$ cat src/rtl/fwd_scoreboard.sv
// Hazard scoreboard: tracks destination/Tnew of in-flight instructions and
// derives D-stage stall plus D/E forwarding selects from the tracked state.
module fwd_scoreboard #(
  parameter int NSTAGE = 3,
  parameter int AW     = 5,
  parameter int TW     = 2,
  parameter int SW     = 3
) (
  input  logic          clk,
  input  logic          reset,
  input  logic          d_valid,
  input  logic [AW-1:0] d_rs,
  input  logic [AW-1:0] d_rt,
  input  logic [TW-1:0] d_tuse_rs,
  input  logic [TW-1:0] d_tuse_rt,
  input  logic [AW-1:0] d_wa,
  input  logic [TW-1:0] d_tnew,
  input  logic          flush,
  output logic          stall,
  output logic          d_rs_hit,
  output logic [SW-1:0] d_rs_sel,
  output logic          d_rt_hit,
  output logic [SW-1:0] d_rt_sel,
  output logic          e_rs_hit,
  output logic [SW-1:0] e_rs_sel,
  output logic          e_rt_hit,
  output logic [SW-1:0] e_rt_sel
);

  logic          vld_reg [1:NSTAGE];
  logic [AW-1:0] wa_reg  [1:NSTAGE];
  logic [TW-1:0] tn_reg  [1:NSTAGE];
  logic          e_vld_reg;
  logic [AW-1:0] e_rs_reg;
  logic [AW-1:0] e_rt_reg;

  // Lookup slots: 0 = D rs, 1 = D rt, 2 = E rs, 3 = E rt.
  logic [AW-1:0] op_addr  [4];
  logic          op_en    [4];
  logic          op_found [4];
  logic [SW-1:0] op_stage [4];
  logic [TW-1:0] op_tn    [4];

  assign op_addr[0] = d_rs;
  assign op_addr[1] = d_rt;
  assign op_addr[2] = e_rs_reg;
  assign op_addr[3] = e_rt_reg;
  assign op_en[0]   = d_valid;
  assign op_en[1]   = d_valid;
  assign op_en[2]   = e_vld_reg;
  assign op_en[3]   = e_vld_reg;

  // Scan oldest to youngest so the youngest match overwrites older ones.
  // E consumers skip stage 1 since that entry is the E instruction's own result.
  always_comb begin
    for (int o = 0; o < 4; o++) begin
      op_found[o] = 1'b0;
      op_stage[o] = '0;
      op_tn[o]    = '0;
      for (int k = NSTAGE; k >= 1; k--) begin
        if ((o < 2 || k >= 2) && op_en[o] && (op_addr[o] != '0) &&
            vld_reg[k] && (wa_reg[k] == op_addr[o])) begin
          op_found[o] = 1'b1;
          op_stage[o] = SW'(k);
          op_tn[o]    = tn_reg[k];
        end
      end
    end
  end

  always_comb begin
    stall    = (op_found[0] && (op_tn[0] > d_tuse_rs)) ||
               (op_found[1] && (op_tn[1] > d_tuse_rt));
    d_rs_hit = op_found[0] && (op_tn[0] == '0);
    d_rt_hit = op_found[1] && (op_tn[1] == '0);
    e_rs_hit = op_found[2] && (op_tn[2] == '0);
    e_rt_hit = op_found[3] && (op_tn[3] == '0);
    d_rs_sel = d_rs_hit ? op_stage[0] : '0;
    d_rt_sel = d_rt_hit ? op_stage[1] : '0;
    e_rs_sel = e_rs_hit ? op_stage[2] : '0;
    e_rt_sel = e_rt_hit ? op_stage[3] : '0;
  end

  always_ff @(posedge clk) begin
    if (reset) begin
      for (int k = 1; k <= NSTAGE; k++) begin
        vld_reg[k] <= 1'b0;
        wa_reg[k]  <= '0;
        tn_reg[k]  <= '0;
      end
      e_vld_reg <= 1'b0;
      e_rs_reg  <= '0;
      e_rt_reg  <= '0;
    end else begin
      for (int k = NSTAGE; k >= 2; k--) begin
        vld_reg[k] <= vld_reg[k-1] & ~flush;
        wa_reg[k]  <= wa_reg[k-1];
        tn_reg[k]  <= (tn_reg[k-1] == '0) ? '0 : tn_reg[k-1] - TW'(1);
      end
      if (flush || stall) begin
        vld_reg[1] <= 1'b0;
        wa_reg[1]  <= '0;
        tn_reg[1]  <= '0;
        e_vld_reg  <= 1'b0;
        e_rs_reg   <= '0;
        e_rt_reg   <= '0;
      end else begin
        vld_reg[1] <= d_valid && (d_wa != '0);
        wa_reg[1]  <= d_wa;
        tn_reg[1]  <= d_tnew;
        e_vld_reg  <= d_valid;
        e_rs_reg   <= d_rs;
        e_rt_reg   <= d_rt;
      end
    end
  end

endmodule

$ cat config.mk
export PLATFORM = ihp-sg13g2
export DESIGN_NAME = fwd_scoreboard
export DESIGN_NICKNAME = d
export VERILOG_FILES = /design/src/rtl/fwd_scoreboard.sv
export SDC_FILE = /design/constraint.sdc
export NUM_CORES = 1
export LEC_CHECK = 0
export BUFFER_PORTS_ARGS = -buffer_cell sg13g2_buf_2
export CORE_MARGIN = 22
export CORE_UTILIZATION = 56
export CTS_BUF_LIST = sg13g2_buf_2 sg13g2_buf_4 sg13g2_buf_8
export DETAILED_ROUTE_END_ITERATION = 6
export GPL_ROUTABILITY_DRIVEN = 0
export PLACE_DENSITY = 0.81
export SLEW_MARGIN = 5
export SYNTH_ARGS = -nofsm -noshare
export SYNTH_HDL_FRONTEND = slang
export SYNTH_SLANG_ARGS = --single-unit
$ cat constraint.sdc
create_clock -name clk -period 2 [get_ports clk]
set_clock_uncertainty 0.15 [all_clocks]
set_input_delay 0.3 -clock clk [delete_from_list [all_inputs] [get_ports clk]]
set_output_delay 0.3 -clock clk [all_outputs]
set_load 0.02 [all_outputs]
# Yosys cells after proc, flatten, opt, wreduce, memory -nomap -nowiden
# Memory sizes are Yosys's and may differ from the RTL's.
# Cells that the tools add are included.
[op_classes]
bitwise = 15
order_cmp = 2
n_mux = 57
reduce_logical = 45
n_eq_ne = 10
addsub = 2
[op_table]
columns = ["cell", "count"]
rows = [
  ["5-bit == test", 10],
  ["2-bit 2-to-1 mux", 23],
  ["1-bit logical AND", 31],
  ["5-bit nonzero test", 5],
  ["1-bit 2-to-1 mux", 23],
  ["3-bit 2-to-1 mux", 7],
  ["5-bit 2-to-1 mux", 4],
  ["2-bit logical NOT", 6],
  ["1-bit bitwise OR", 12],
  ["2-bit > comparator", 2],
  ["2-bit by 1-bit subtractor with 2-bit output (second input constant)", 2],
  ["1-bit bitwise AND", 2],
  ["1-bit logical OR", 2],
  ["2-bit OR reduction", 1],
  ["1-bit NOT", 1],
]
[word_totals]
ramBits = 24
word_cells = 137
mem_count = 3
reg_bits = 11
output_inout_bits = 17
[memory_table]
columns = ["name", "words", "word_bits", "rd", "rd_ports_with_merged_regs", "write_ports", "line_no", "rtl"]
rows = [
  ["wa_reg", 3, 5, 3, 0, 3, "31", "logic [AW-1:0] wa_reg [1:NSTAGE];"],
  ["tn_reg", 3, 2, 3, 0, 3, "32", "logic [TW-1:0] tn_reg [1:NSTAGE];"],
  ["vld_reg", 3, 1, 3, 0, 3, "30", "logic vld_reg [1:NSTAGE];"],
]

# Longest topological paths before layout
# Gate-level depths: netlist of run 1.
[depth]
depth_word = 16
ltp_mapped = 10

# Worst setup path after synthesis of run 1
# OpenSTA, ideal clock, no wires.
[synth_timing]
kind = "input port to output port"
from = "input d_rs[4]"
to = "output stall"
stages = 10
setup_slack_ns = 0.193
required_ns = 1.550
t_arrival_ns = 1.357
n_path_buf = 2
cell_sequence = "xor2_1 nor4_2 and4_1 buf_1 a21oi_1 a221oi_1 o21ai_1 and2_2 buf_8 inv_1"
[synth_via]
elab_chain_cells = 10
[synth_lines]
columns = ["element", "line_no", "rtl"]
rows = [
  ["start: declaration", "12", "input logic [AW-1:0] d_rs,"],
  ["5-bit nonzero test", "61", "if ((o < 2 || k >= 2) && op_en[o] && (op_addr[o] != '0) &&"],
  ["1-bit logical AND (2 in a row)", "61", ""],
  ["1-bit logical AND", "62", "vld_reg[k] && (wa_reg[k] == op_addr[o])) begin"],
  ["2-bit 2-to-1 mux (3 in a row)", "61", ""],
  ["2-bit > comparator", "72", "stall = (op_found[0] && (op_tn[0] > d_tuse_rs)) ||"],
  ["1-bit logical AND (*)", "72", ""],
  ["1-bit logical OR (*)", "72", ""],
  ["end: declaration", "19", "output logic stall,"],
]
# Every way passes the cells marked *; elsewhere a longest branch is shown, timed or not.

==> flow_metrics.tcl, run 1 <==
set metrics [dict create \
    status "finished with violations" \
    violations "negative setup slack" \
    overflow 0 \
    rows 22 \
    power.switching_uw 249 \
    drt_iter0_markers 121 \
    synth_cell_type_count 32 \
    critPathKind "flop to output pin" \
    grt_max_degree 9 \
    rsz0062_at_grt "true" \
    intPower_uw 1200 \
    crit_path_end_kind "output pin" \
    grt_pass1_vias 1921 \
    synth_top_area_share_pct 42.5 \
    wl_metal2_mm 4.96 \
    tritoncts "built" \
    hold_buffers 0 \
    min_period_ps 2080 \
    antenna_found_initial 0 \
    drv_cap 0 \
    clk_latency_ps 230 \
    wl_metal3_mm 3.43 \
    hold_path.class "primary input to flop" \
    worst_slew_pin_slew_ps 263 \
    cts_sinks 35 \
    n_antenna_cell 0 \
    yosysWarningCount 4 \
    cts_inserted_buffers 9 \
    routed_via_density 5.57 \
    routed_wl_mm 8.63 \
    drive_gt1_share_pct 24.1 \
    vias 1961 \
    hold_viol 0 \
    pre_cts_ws_ps -51.0 \
    core_area_um2 7030 \
    critPathRequiredTime_ps 1550 \
    io_buffer_count 37 \
    clockRootBuffer "buf_4" \
    synth_largest_area_cell "dfrbpq_1" \
    syn_area_um2 4040 \
    pwr-share-clk_pct 23.4 \
    taps 0 \
    startpoint_type "flop" \
    min_period_over_period_pct 104 \
    syn_area_per_cell_um2 16.8 \
    initial_core_util_pct 57.5 \
    dpl.hpwl_mm 6.56 \
    combPwrFrac_pct 8.9 \
    p_leak_uw 0.148 \
    nNetsFinal 374 \
    crit_arrival_ps 1630 \
    crit_path_max_fanout 3 \
    slew_headroom_pct 89.5 \
    ant_nets 0 \
    p_sw_share_pct 17.1 \
    slew_viol_final 0 \
    syn_inst 241 \
    io-pin-count 42 \
    area_delta_synth_final_pct 27.2 \
    synth_seq_cells 35 \
    drv_fanout 0 \
    fin_ws_ps -82.4 \
    ir_drop_uv 3660 \
    grt_pass1_wl_mm 12.7 \
    largest_reg_flops 15 \
    drc_errors 0 \
    setup_viol 4 \
    p_seq_share_pct 67.8 \
    firstDrtPassIters 4 \
    wl_per_cell_um 24.5 \
    powerDensity_nw_per_um2 282 \
    dieWidth_um 129 \
    grt_use_total_pct 7.21 \
    fmax_mhz 480 \
    clk_pin_slew_worst_paths_ps 40 \
    final_area_um2 5130 \
    dr_wl_metal4_um 247 \
    htreeDepth 3 \
    die_height_um 129 \
    synthFlopType "dfrbpq_1" \
    ys_top_cells_by_area "dfrbpq_1, xnor2_1, xor2_1, and3_1, nor4_2" \
    synth_seq_area_share_pct 42.5 \
    clock_tree.buffer_depth 2 \
    die-area_um2 16600 \
    dpl_cell_area_um2 4620 \
]
worst paths after layout:
check	startpoint	end	slack [ps]	depth (start not counted)
worst min-delay path	d_tnew[0]	tn_reg[0][2]	80	2
worst max register to register	wa_reg[0][9]	e_vld_reg	10	11
worst min register to register	tn_reg[0][2]	tn_reg[0][4]	110	1
worst max-delay path	wa_reg[0][9]	stall	-80	9
layout make-up:
class                      instances  area (um^2)
timing repair buffer              73          713
fill                             320         1890
multi-input combinational        179         2180
inverter                          12         67.1
clock inverter                     5         27.2
sequential                        35         1730
clock buffer                       9          131
tie                               39          283
power groups by stage:
stage	Combinational [uW]	Sequential [uW]	Clock, uW
3_5_place_dp	114	994	0
3_3_place_gp	111	993	0
5_1_grt	139	983	373
2_1_floorplan	72.0	989	0
6_report	128	983	339
4_1_cts	122	983	344
stage by stage:
stage                     instances  hold slack [ps]  util [%]  total power, uW  TNS (ps)
after global routing            352             55.5      73.1             1500      -581
after CTS                       347             71.3      71.2             1450     -11.3
final                           352             76.2      73.1             1450      -205
after detailed placement        315             97.6      65.8             1110      -185
after global placement          315             91.4      65.8             1100         0
after floorplan                 278             83.0         -             1060         0
cells in the mapped netlist (all sizes together), types with 2 or more instances:
cell     n
nor4     9
nor2    13
nand2    6
and3    20
nand3    3
inv     12
a21oi    9
xnor2   27
or4      3
nor2b   10
nand4    6
buf     13
nor3    11
a221oi   3
o21ai    8
xor2    23
dfrbpq  35
and4     7
a21o     2
a22oi    2
and2    10
nand2b   5
kinds of logic (layout without fill, tap and decap cells):
| group | after synthesis | count (layout) | synth area share (%) |
|---|---|---|---|
| other | 2 | 39 | 0.360 |
| xor gates and xnor gates | 50 | 50 | 18.0 |
| and+or+nand+nor | 105 | 105 | 28.2 |
| AOI/OAI and AO/OA | 24 | 24 | 6.20 |
| DFF | 35 | 35 | 42.5 |
| buffers and inverters | 25 | 99 | 4.81 |
metal layers:
| layer | GRT usage [%] | part of all wire (%) | vias up |
|---|---|---|---|
| Metal5 | 0 | 0 | - |
| Metal4 | 0 | 2.9 | 0 |
| Metal2 | 20.1 | 57 | 877 |
| Metal3 | 10.0 | 40 | 47 |
| Metal1 | - | - | 1037 |
critical path, cell delays in order, from the launching register on:
cell,delay [ps]
dfrbpq_1,210
xor2_1,120
nor4_2,180
nand4_1,270
nor2_2,160
nor3_1,70
o21ai_1,130
and2_2,150
inv_2,40
buf_8,70
layout by cell type (no fill, tap or decap), drive strengths merged:
master,instances
or4,3
inv,17
a221oi,3
xor2,23
tiehi,35
and3,20
and4,7
nand2,6
dfrbpq,35
nor2,13
nor2b,10
nand2b,5
a21o,2
nand3b,1
a22oi,2
and2,10
nand4,6
tielo,4
buf,82
o21ai,8
a21oi,9
nor3,11
nor4,9
or2,1
nand3,3
xnor2,27
timing repair:
| action | in CTS | in global routing |
|---|---|---|
| gates resized for setup | 19 | 15 |
| endpoints found under the hold margin | 0 | 0 |
| pin swaps | 12 | 18 |
| gates cloned | 0 | 0 |
| setup buffers | 18 | 8 |
| setup endpoints to repair | 7 | 23 |
(Power assumes the default switching activity.)
==> run 2, diff against run 1 <==
==> constraint.sdc (replaced) <==
create_clock -name clk -period 2.15 [get_ports clk]
set_clock_uncertainty 0.15 [all_clocks]
set_input_delay 0.1075 -clock clk [delete_from_list [all_inputs] [get_ports clk]]
set_output_delay 0.1075 -clock clk [all_outputs]
set_load 0.02 [all_outputs]
==> run 2 against run 1 <==
Effect of this change:
- the run now ends clean
- die area stayed put
- global-route usage is 0.18 points higher
- highest routed layer unchanged
- clock-buffer cell count unchanged
- final area fell by 1.3%
- setup slack gained 200 ps
- utilization shrank 0.93 points
- first-iteration DRC count shrank 21%
- flip-flop and latch count stayed put
- sequential share of layout area rose by 0.26 points
- via count decreased by 0.61%
- non-clock buffer count is 8 lower
- register-to-register slack improved by 190 ps
==> flow_metrics.tcl, run 2 (same netlist as run 1, synthesis figures left out) <==
set metrics [dict create \
    grt_max_degree 9 \
    drc_errors 0 \
    core_area_um2 7030 \
    fmax_mhz 492 \
    powerDensity_nw_per_um2 268 \
    cts_sinks 35 \
    die_height_um 129 \
    drive_gt1_share_pct 18.0 \
    initial_core_util_pct 57.5 \
    whs_ps 19.0 \
    io_buffer_count 37 \
    min_period_over_period_pct 94.5 \
    n_antenna_cell 0 \
    routed_via_density 5.67 \
    ir_drop_uv 2510 \
    hold_viol 0 \
    grt_pass1_wl_mm 12.8 \
    max_stage_delay_ps 340 \
    antenna_found_initial 0 \
    grt_pass1_vias 1887 \
    htreeDepth 3 \
    drv_cap 0 \
    critPathTopFamily "buffers and inverters" \
    clock_tree.buffer_depth 2 \
    cp.depth 12 \
    die-area_um2 16600 \
    wl_metal3_mm 3.60 \
    dpl.hpwl_mm 6.48 \
    routed_wl_mm 8.66 \
    critPathRequiredTime_ps 1890 \
    taps 0 \
    vias 1949 \
    overflow 0 \
    critPathKind "primary input to output pin" \
    dieWidth_um 129 \
    rows 22 \
    rsz0062_at_grt "false" \
    io-pin-count 42 \
    status "finished clean" \
    final_cell_mix "buf_2, tiehi, dfrbpq_1" \
    p_leak_uw 0.152 \
    drt_iter0_markers 96 \
    drv_fanout 0 \
    startpoint_type "primary input" \
    tritoncts "built" \
    wl_metal2_mm 4.60 \
    clk_pin_slew_worst_paths_ps 40 \
    slew_viol_final 0 \
    nNetsFinal 366 \
    min_period_ps 2030 \
    crit_path_end_kind "output pin" \
    wl_per_cell_um 25.2 \
    path_buf_inv 5 \
    slew_headroom_pct 89.4 \
    dr_wl_metal4_um 455 \
    finalSetupTns_ps 0 \
    highest_layer "Metal4" \
    cts_inserted_buffers 9 \
    hold_depth 3 \
    rr_worst_depth 10 \
    area_delta_synth_final_pct 25.6 \
    setup_viol 0 \
    crit_path_max_fanout 8 \
    cp_slowest_cell "dlygate4sd3_1" \
    crit_arrival_ps 1770 \
    cp_cell_sequence "dlygate4sd3_1 > buf_2 > nand2_1 > nor4_2 > and4_2 > a21oi_1 > a221oi_1 > o21ai_1 > and2_2 > buf_2 > inv_1 > buf_2" \
    clk_latency_ps 220 \
    layout_commonest_cell "buf_2" \
    grt_use_total_pct 7.39 \
    cpMostUsedCell "buf_2" \
    largest_reg_flops 15 \
    worst_slew_pin_slew_ps 265 \
    hold_path.class "primary input to flop" \
    ant_nets 0 \
    firstDrtPassIters 4 \
    clockRootBuffer "buf_4" \
]
[run 2: metrics by stage]
stage          power [uW]  std cells  worst slack (ps)  util (%)  cell area [um^2]
6_report             1360        344               119      72.2              5070
3_3_place_gp         1030        307               270      64.7              4550
4_1_cts              1360        340              19.3      71.4              5020
5_1_grt              1400        344              18.4      72.2              5070
3_5_place_dp         1030        307               228      64.7              4550
2_1_floorplan         987        278               576         -              4310
[run 2: final cells by class]
class / instances / area [um^2]
inverter: 12 / 65.3
sequential: 35 / 1720
clock inverter: 5 / 27.2
fill: 328 / 1960
tie: 39 / 283
multi-input combinational: 179 / 2130
clock buffer: 9 / 131
timing repair buffer: 65 / 713
[run 2: path summary, 6_finish.rpt]
kind | to | slack, ps | start
setup reg to reg | e_rt_reg[1] | 200 | wa_reg[0][14]
hold / removal | wa_reg[0][7] | 20 | flush
hold reg to reg | tn_reg[0][4] | 100 | tn_reg[0][2]
setup / recovery | stall | 120 | d_valid
[run 2: routing by layer]
metal | vias to the layer above | GRT usage [%]
Metal1 | 1019 | -
Metal2 | 857 | 20.2
Metal3 | 73 | 10.6
Metal4 | 0 | 0
Metal5 | - | 0
[run 2: repair_timing]
item,4_1_cts,5_1_grt
hold endpoints to repair,25,0
setup buffers,0,4
setup endpoints to repair,0,1
hold buffers,19,0
resized for setup,0,8
[run 2: where the power goes]
part           internal [uW]  total (uW)  switching [uW]
Clock                    160         311             151
Combinational           67.0         132            64.4
Sequential               901         916            14.4
[run 2: worst register-to-register path: cells and delay by family, from the launching register on]
kind / cells / stage delay, ps
AND/OR/NAND/NOR: 4 / 600
AO/OA/AOI/OAI: 3 / 450
buffers and inverters: 2 / 290
flip-flops: 1 / 230
XOR/XNOR: 1 / 130
==> run 3, diff against run 2 <==
- ABC_AREA: not set -> 1
- CORE_ASPECT_RATIO: not set -> 0.7
- CTS_BUF_LIST: sg13g2_buf_2 sg13g2_buf_4 sg13g2_buf_8 -> sg13g2_buf_8 sg13g2_buf_16
- PLACE_DENSITY: 0.81 -> 0.8
==> run 3 against run 2 <==
Effect of this change:
- area after synthesis is 3.6% higher
- clock power is 59% higher
- sequential share of layout area is 0.60 points lower
- worst hold slack worse by 11 ps
- flip-flop and latch count stayed put
- combinational power is 3% higher
- critical endpoint is now wa_reg[0][5]
- fmax is 7.2% higher
- sequential power hardly changed
==> flow_metrics.tcl, run 3 <==
set metrics [dict create \
    p_seq_share_pct 59.2 \
    min_period_over_period_pct 88.1 \
    finalSetupTns_ps 0 \
    syn_inst 289 \
    yosysMostFrequentCell "dfrbpq_1" \
    fmax_mhz 528 \
    p_sw_share_pct 17.1 \
    grt_pass1_wl_mm 13.5 \
    synth_top_area_share_pct 41.0 \
    antenna_found_initial 0 \
    dpl_cell_area_um2 4690 \
    pwr-share-clk_pct 32.0 \
    synth_seq_cells 35 \
    synthFlopType "dfrbpq_1" \
    hold_viol 0 \
    drc_errors 0 \
    critPathKind "primary input to flop" \
    crit_arrival_ps 1790 \
    power.switching_uw 265 \
    worst_slew_pin_slew_ps 223 \
    clk_pin_slew_worst_paths_ps 30 \
    routed_wl_mm 8.69 \
    slew_viol_final 0 \
    die_height_um 116 \
    htreeDepth 3 \
    grt_use_total_pct 7.16 \
    p_total_uw 1550 \
    combPwrFrac_pct 8.8 \
    grt_max_degree 9 \
    p_leak_uw 0.144 \
    synth_seq_area_share_pct 41.0 \
    synth_cell_type_count 26 \
    synth_commonest_cells "dfrbpq_1, nand2_1, nor2_1, inv_1, xnor2_1" \
    ys_top_cells_by_area "dfrbpq_1, xnor2_1, xor2_1, nand2_1, nor2_1" \
    status "finished clean" \
    cts_setup_buffers 0 \
    vias 2025 \
    clockRootBuffer "buf_8" \
    final_cell_mix "buf_2, dfrbpq_1, tiehi" \
    n_antenna_cell 0 \
    whs_ps 8.42 \
    hold_path.class "primary input to flop" \
    min_period_ps 1890 \
    die-area_um2 17100 \
    grt_pass1_vias 2052 \
    firstDrtPassIters 4 \
    yosysWarningCount 4 \
    routed_via_density 5.27 \
    dpl.hpwl_mm 6.92 \
    synth_largest_area_cell "dfrbpq_1" \
    dieWidth_um 147 \
    slew_headroom_pct 91.1 \
    core_area_um2 6990 \
    clk_latency_ps 170 \
    initial_core_util_pct 59.8 \
    setup_viol 0 \
    startpoint_type "primary input" \
    cts_inserted_buffers 9 \
    tritoncts "built" \
    area_delta_synth_final_pct 22.9 \
    final_area_um2 5140 \
    largest_reg_flops 15 \
    drv_fanout 0 \
    syn_area_um2 4180 \
    drv_cap 0 \
    overflow 0 \
    wl_per_cell_um 22.6 \
    intPower_uw 1280 \
    drt_iter0_markers 117 \
    io-pin-count 42 \
    crit_path_max_fanout 8 \
    layout_commonest_cell "buf_2" \
    nNetsFinal 406 \
    ant_nets 0 \
    critPathRequiredTime_ps 2040 \
    clock_tree.buffer_depth 2 \
    io_buffer_count 37 \
    ir_drop_uv 3160 \
    taps 0 \
    rsz0062_at_grt "false" \
    rows 18 \
    crit_path_end_kind "flop" \
    drive_gt1_share_pct 21.9 \
    powerDensity_nw_per_um2 302 \
    syn_area_per_cell_um2 14.5 \
    cts_sinks 35 \
]
## run 3: cell types whose count changed in the layout (fill, tap and decap cells not counted), sizes merged, moves of 6 or more
| cell | before | now |
|---|---|---|
| and4 | 7 | 0 |
| nor2 | 13 | 33 |
| inv | 17 | 35 |
| nand3 | 3 | 13 |
| nor2b | 10 | 30 |
| nand2 | 6 | 43 |
| xor2 | 23 | 17 |
| and2 | 10 | 2 |
| dlygate4sd3 | 19 | 13 |
| and3 | 20 | 0 |
| xnor2 | 27 | 21 |
| nor3 | 11 | 20 |
## run 3: power groups by stage
stage / Combinational, uW / Sequential (uW) / Clock, uW
final: 136 / 918 / 496
after global routing: 148 / 919 / 532
after CTS: 132 / 917 / 504
after detailed placement: 117 / 925 / 0
after global placement: 116 / 924 / 0
after floorplan: 85.8 / 920 / 0
## run 3: critical path, stage by stage
cell and delay (ps):
dlygate4sd3_1 360, buf_2 120, nor2b_1 100, nor2_2 50
nand3_1 80, nor2_2 60, nand2_2 80, inv_2 70
nand2_2 60, nand3_1 60, nand2_2 60, nor2_2 60
nand3_1 200, buf_1 220, nor2b_1 90
## run 3: cell type report
cell class / count / area, um^2
Multi-Input combinational cell: 212 / 2150
Fill cell: 335 / 1850
Sequential cell: 35 / 1710
Timing Repair Buffer: 54 / 577
Tie cell: 39 / 283
Clock buffer: 9 / 212
Inverter: 30 / 174
Clock inverter: 5 / 27.2
## run 3: cell families after synthesis
group / after synthesis / synth area share [%]
AND/OR/NAND/NOR: 152 / 33.5
buffers and inverters: 40 / 7.20
XOR/XNOR: 38 / 13.2
flip-flops: 35 / 41.0
AO/OA/AOI/OAI: 22 / 4.77
other: 2 / 0.347
## run 3: layer usage
| metal | share of wire [%] | up-vias | GRT usage, % | routed length, um |
|---|---|---|---|---|
| Metal1 | - | 1081 | - | - |
| Metal2 | 53 | 883 | 17.6 | 4620 |
| Metal4 | 2.7 | 0 | 0.160 | 234 |
| Metal3 | 44 | 61 | 11.5 | 3840 |
| Metal5 | 0 | - | 0 | 0 |
## run 3: what timing repair did
| action | CTS | global route |
|---|---|---|
| hold buffers | 13 | 0 |
| gates resized for setup | 0 | 0 |
| endpoints found under the hold margin | 17 | 0 |
## run 3: final timing paths
| check | from | to | slack (ps) | cells past startpoint |
|---|---|---|---|---|
| worst max-delay path | d_rs[0] | wa_reg[0][5] | 260 | 15 |
| worst min-delay path | d_rt[1] | e_rt_reg[1] | 8 | 2 |
| worst max register to register | wa_reg[0][12] | wa_reg[0][5] | 370 | 11 |
| worst min register to register | tn_reg[0][4] | tn_reg[0][6] | 120 | 1 |
## run 3: through the flow
step                util (%)  std cells  worst slack [ps]
global placement        67.1        357               404
global route            73.5        384              70.1
detailed placement      67.1        357               370
finish                  73.5        384               255
CTS                     73.5        384               234
floorplan                  -        326               717
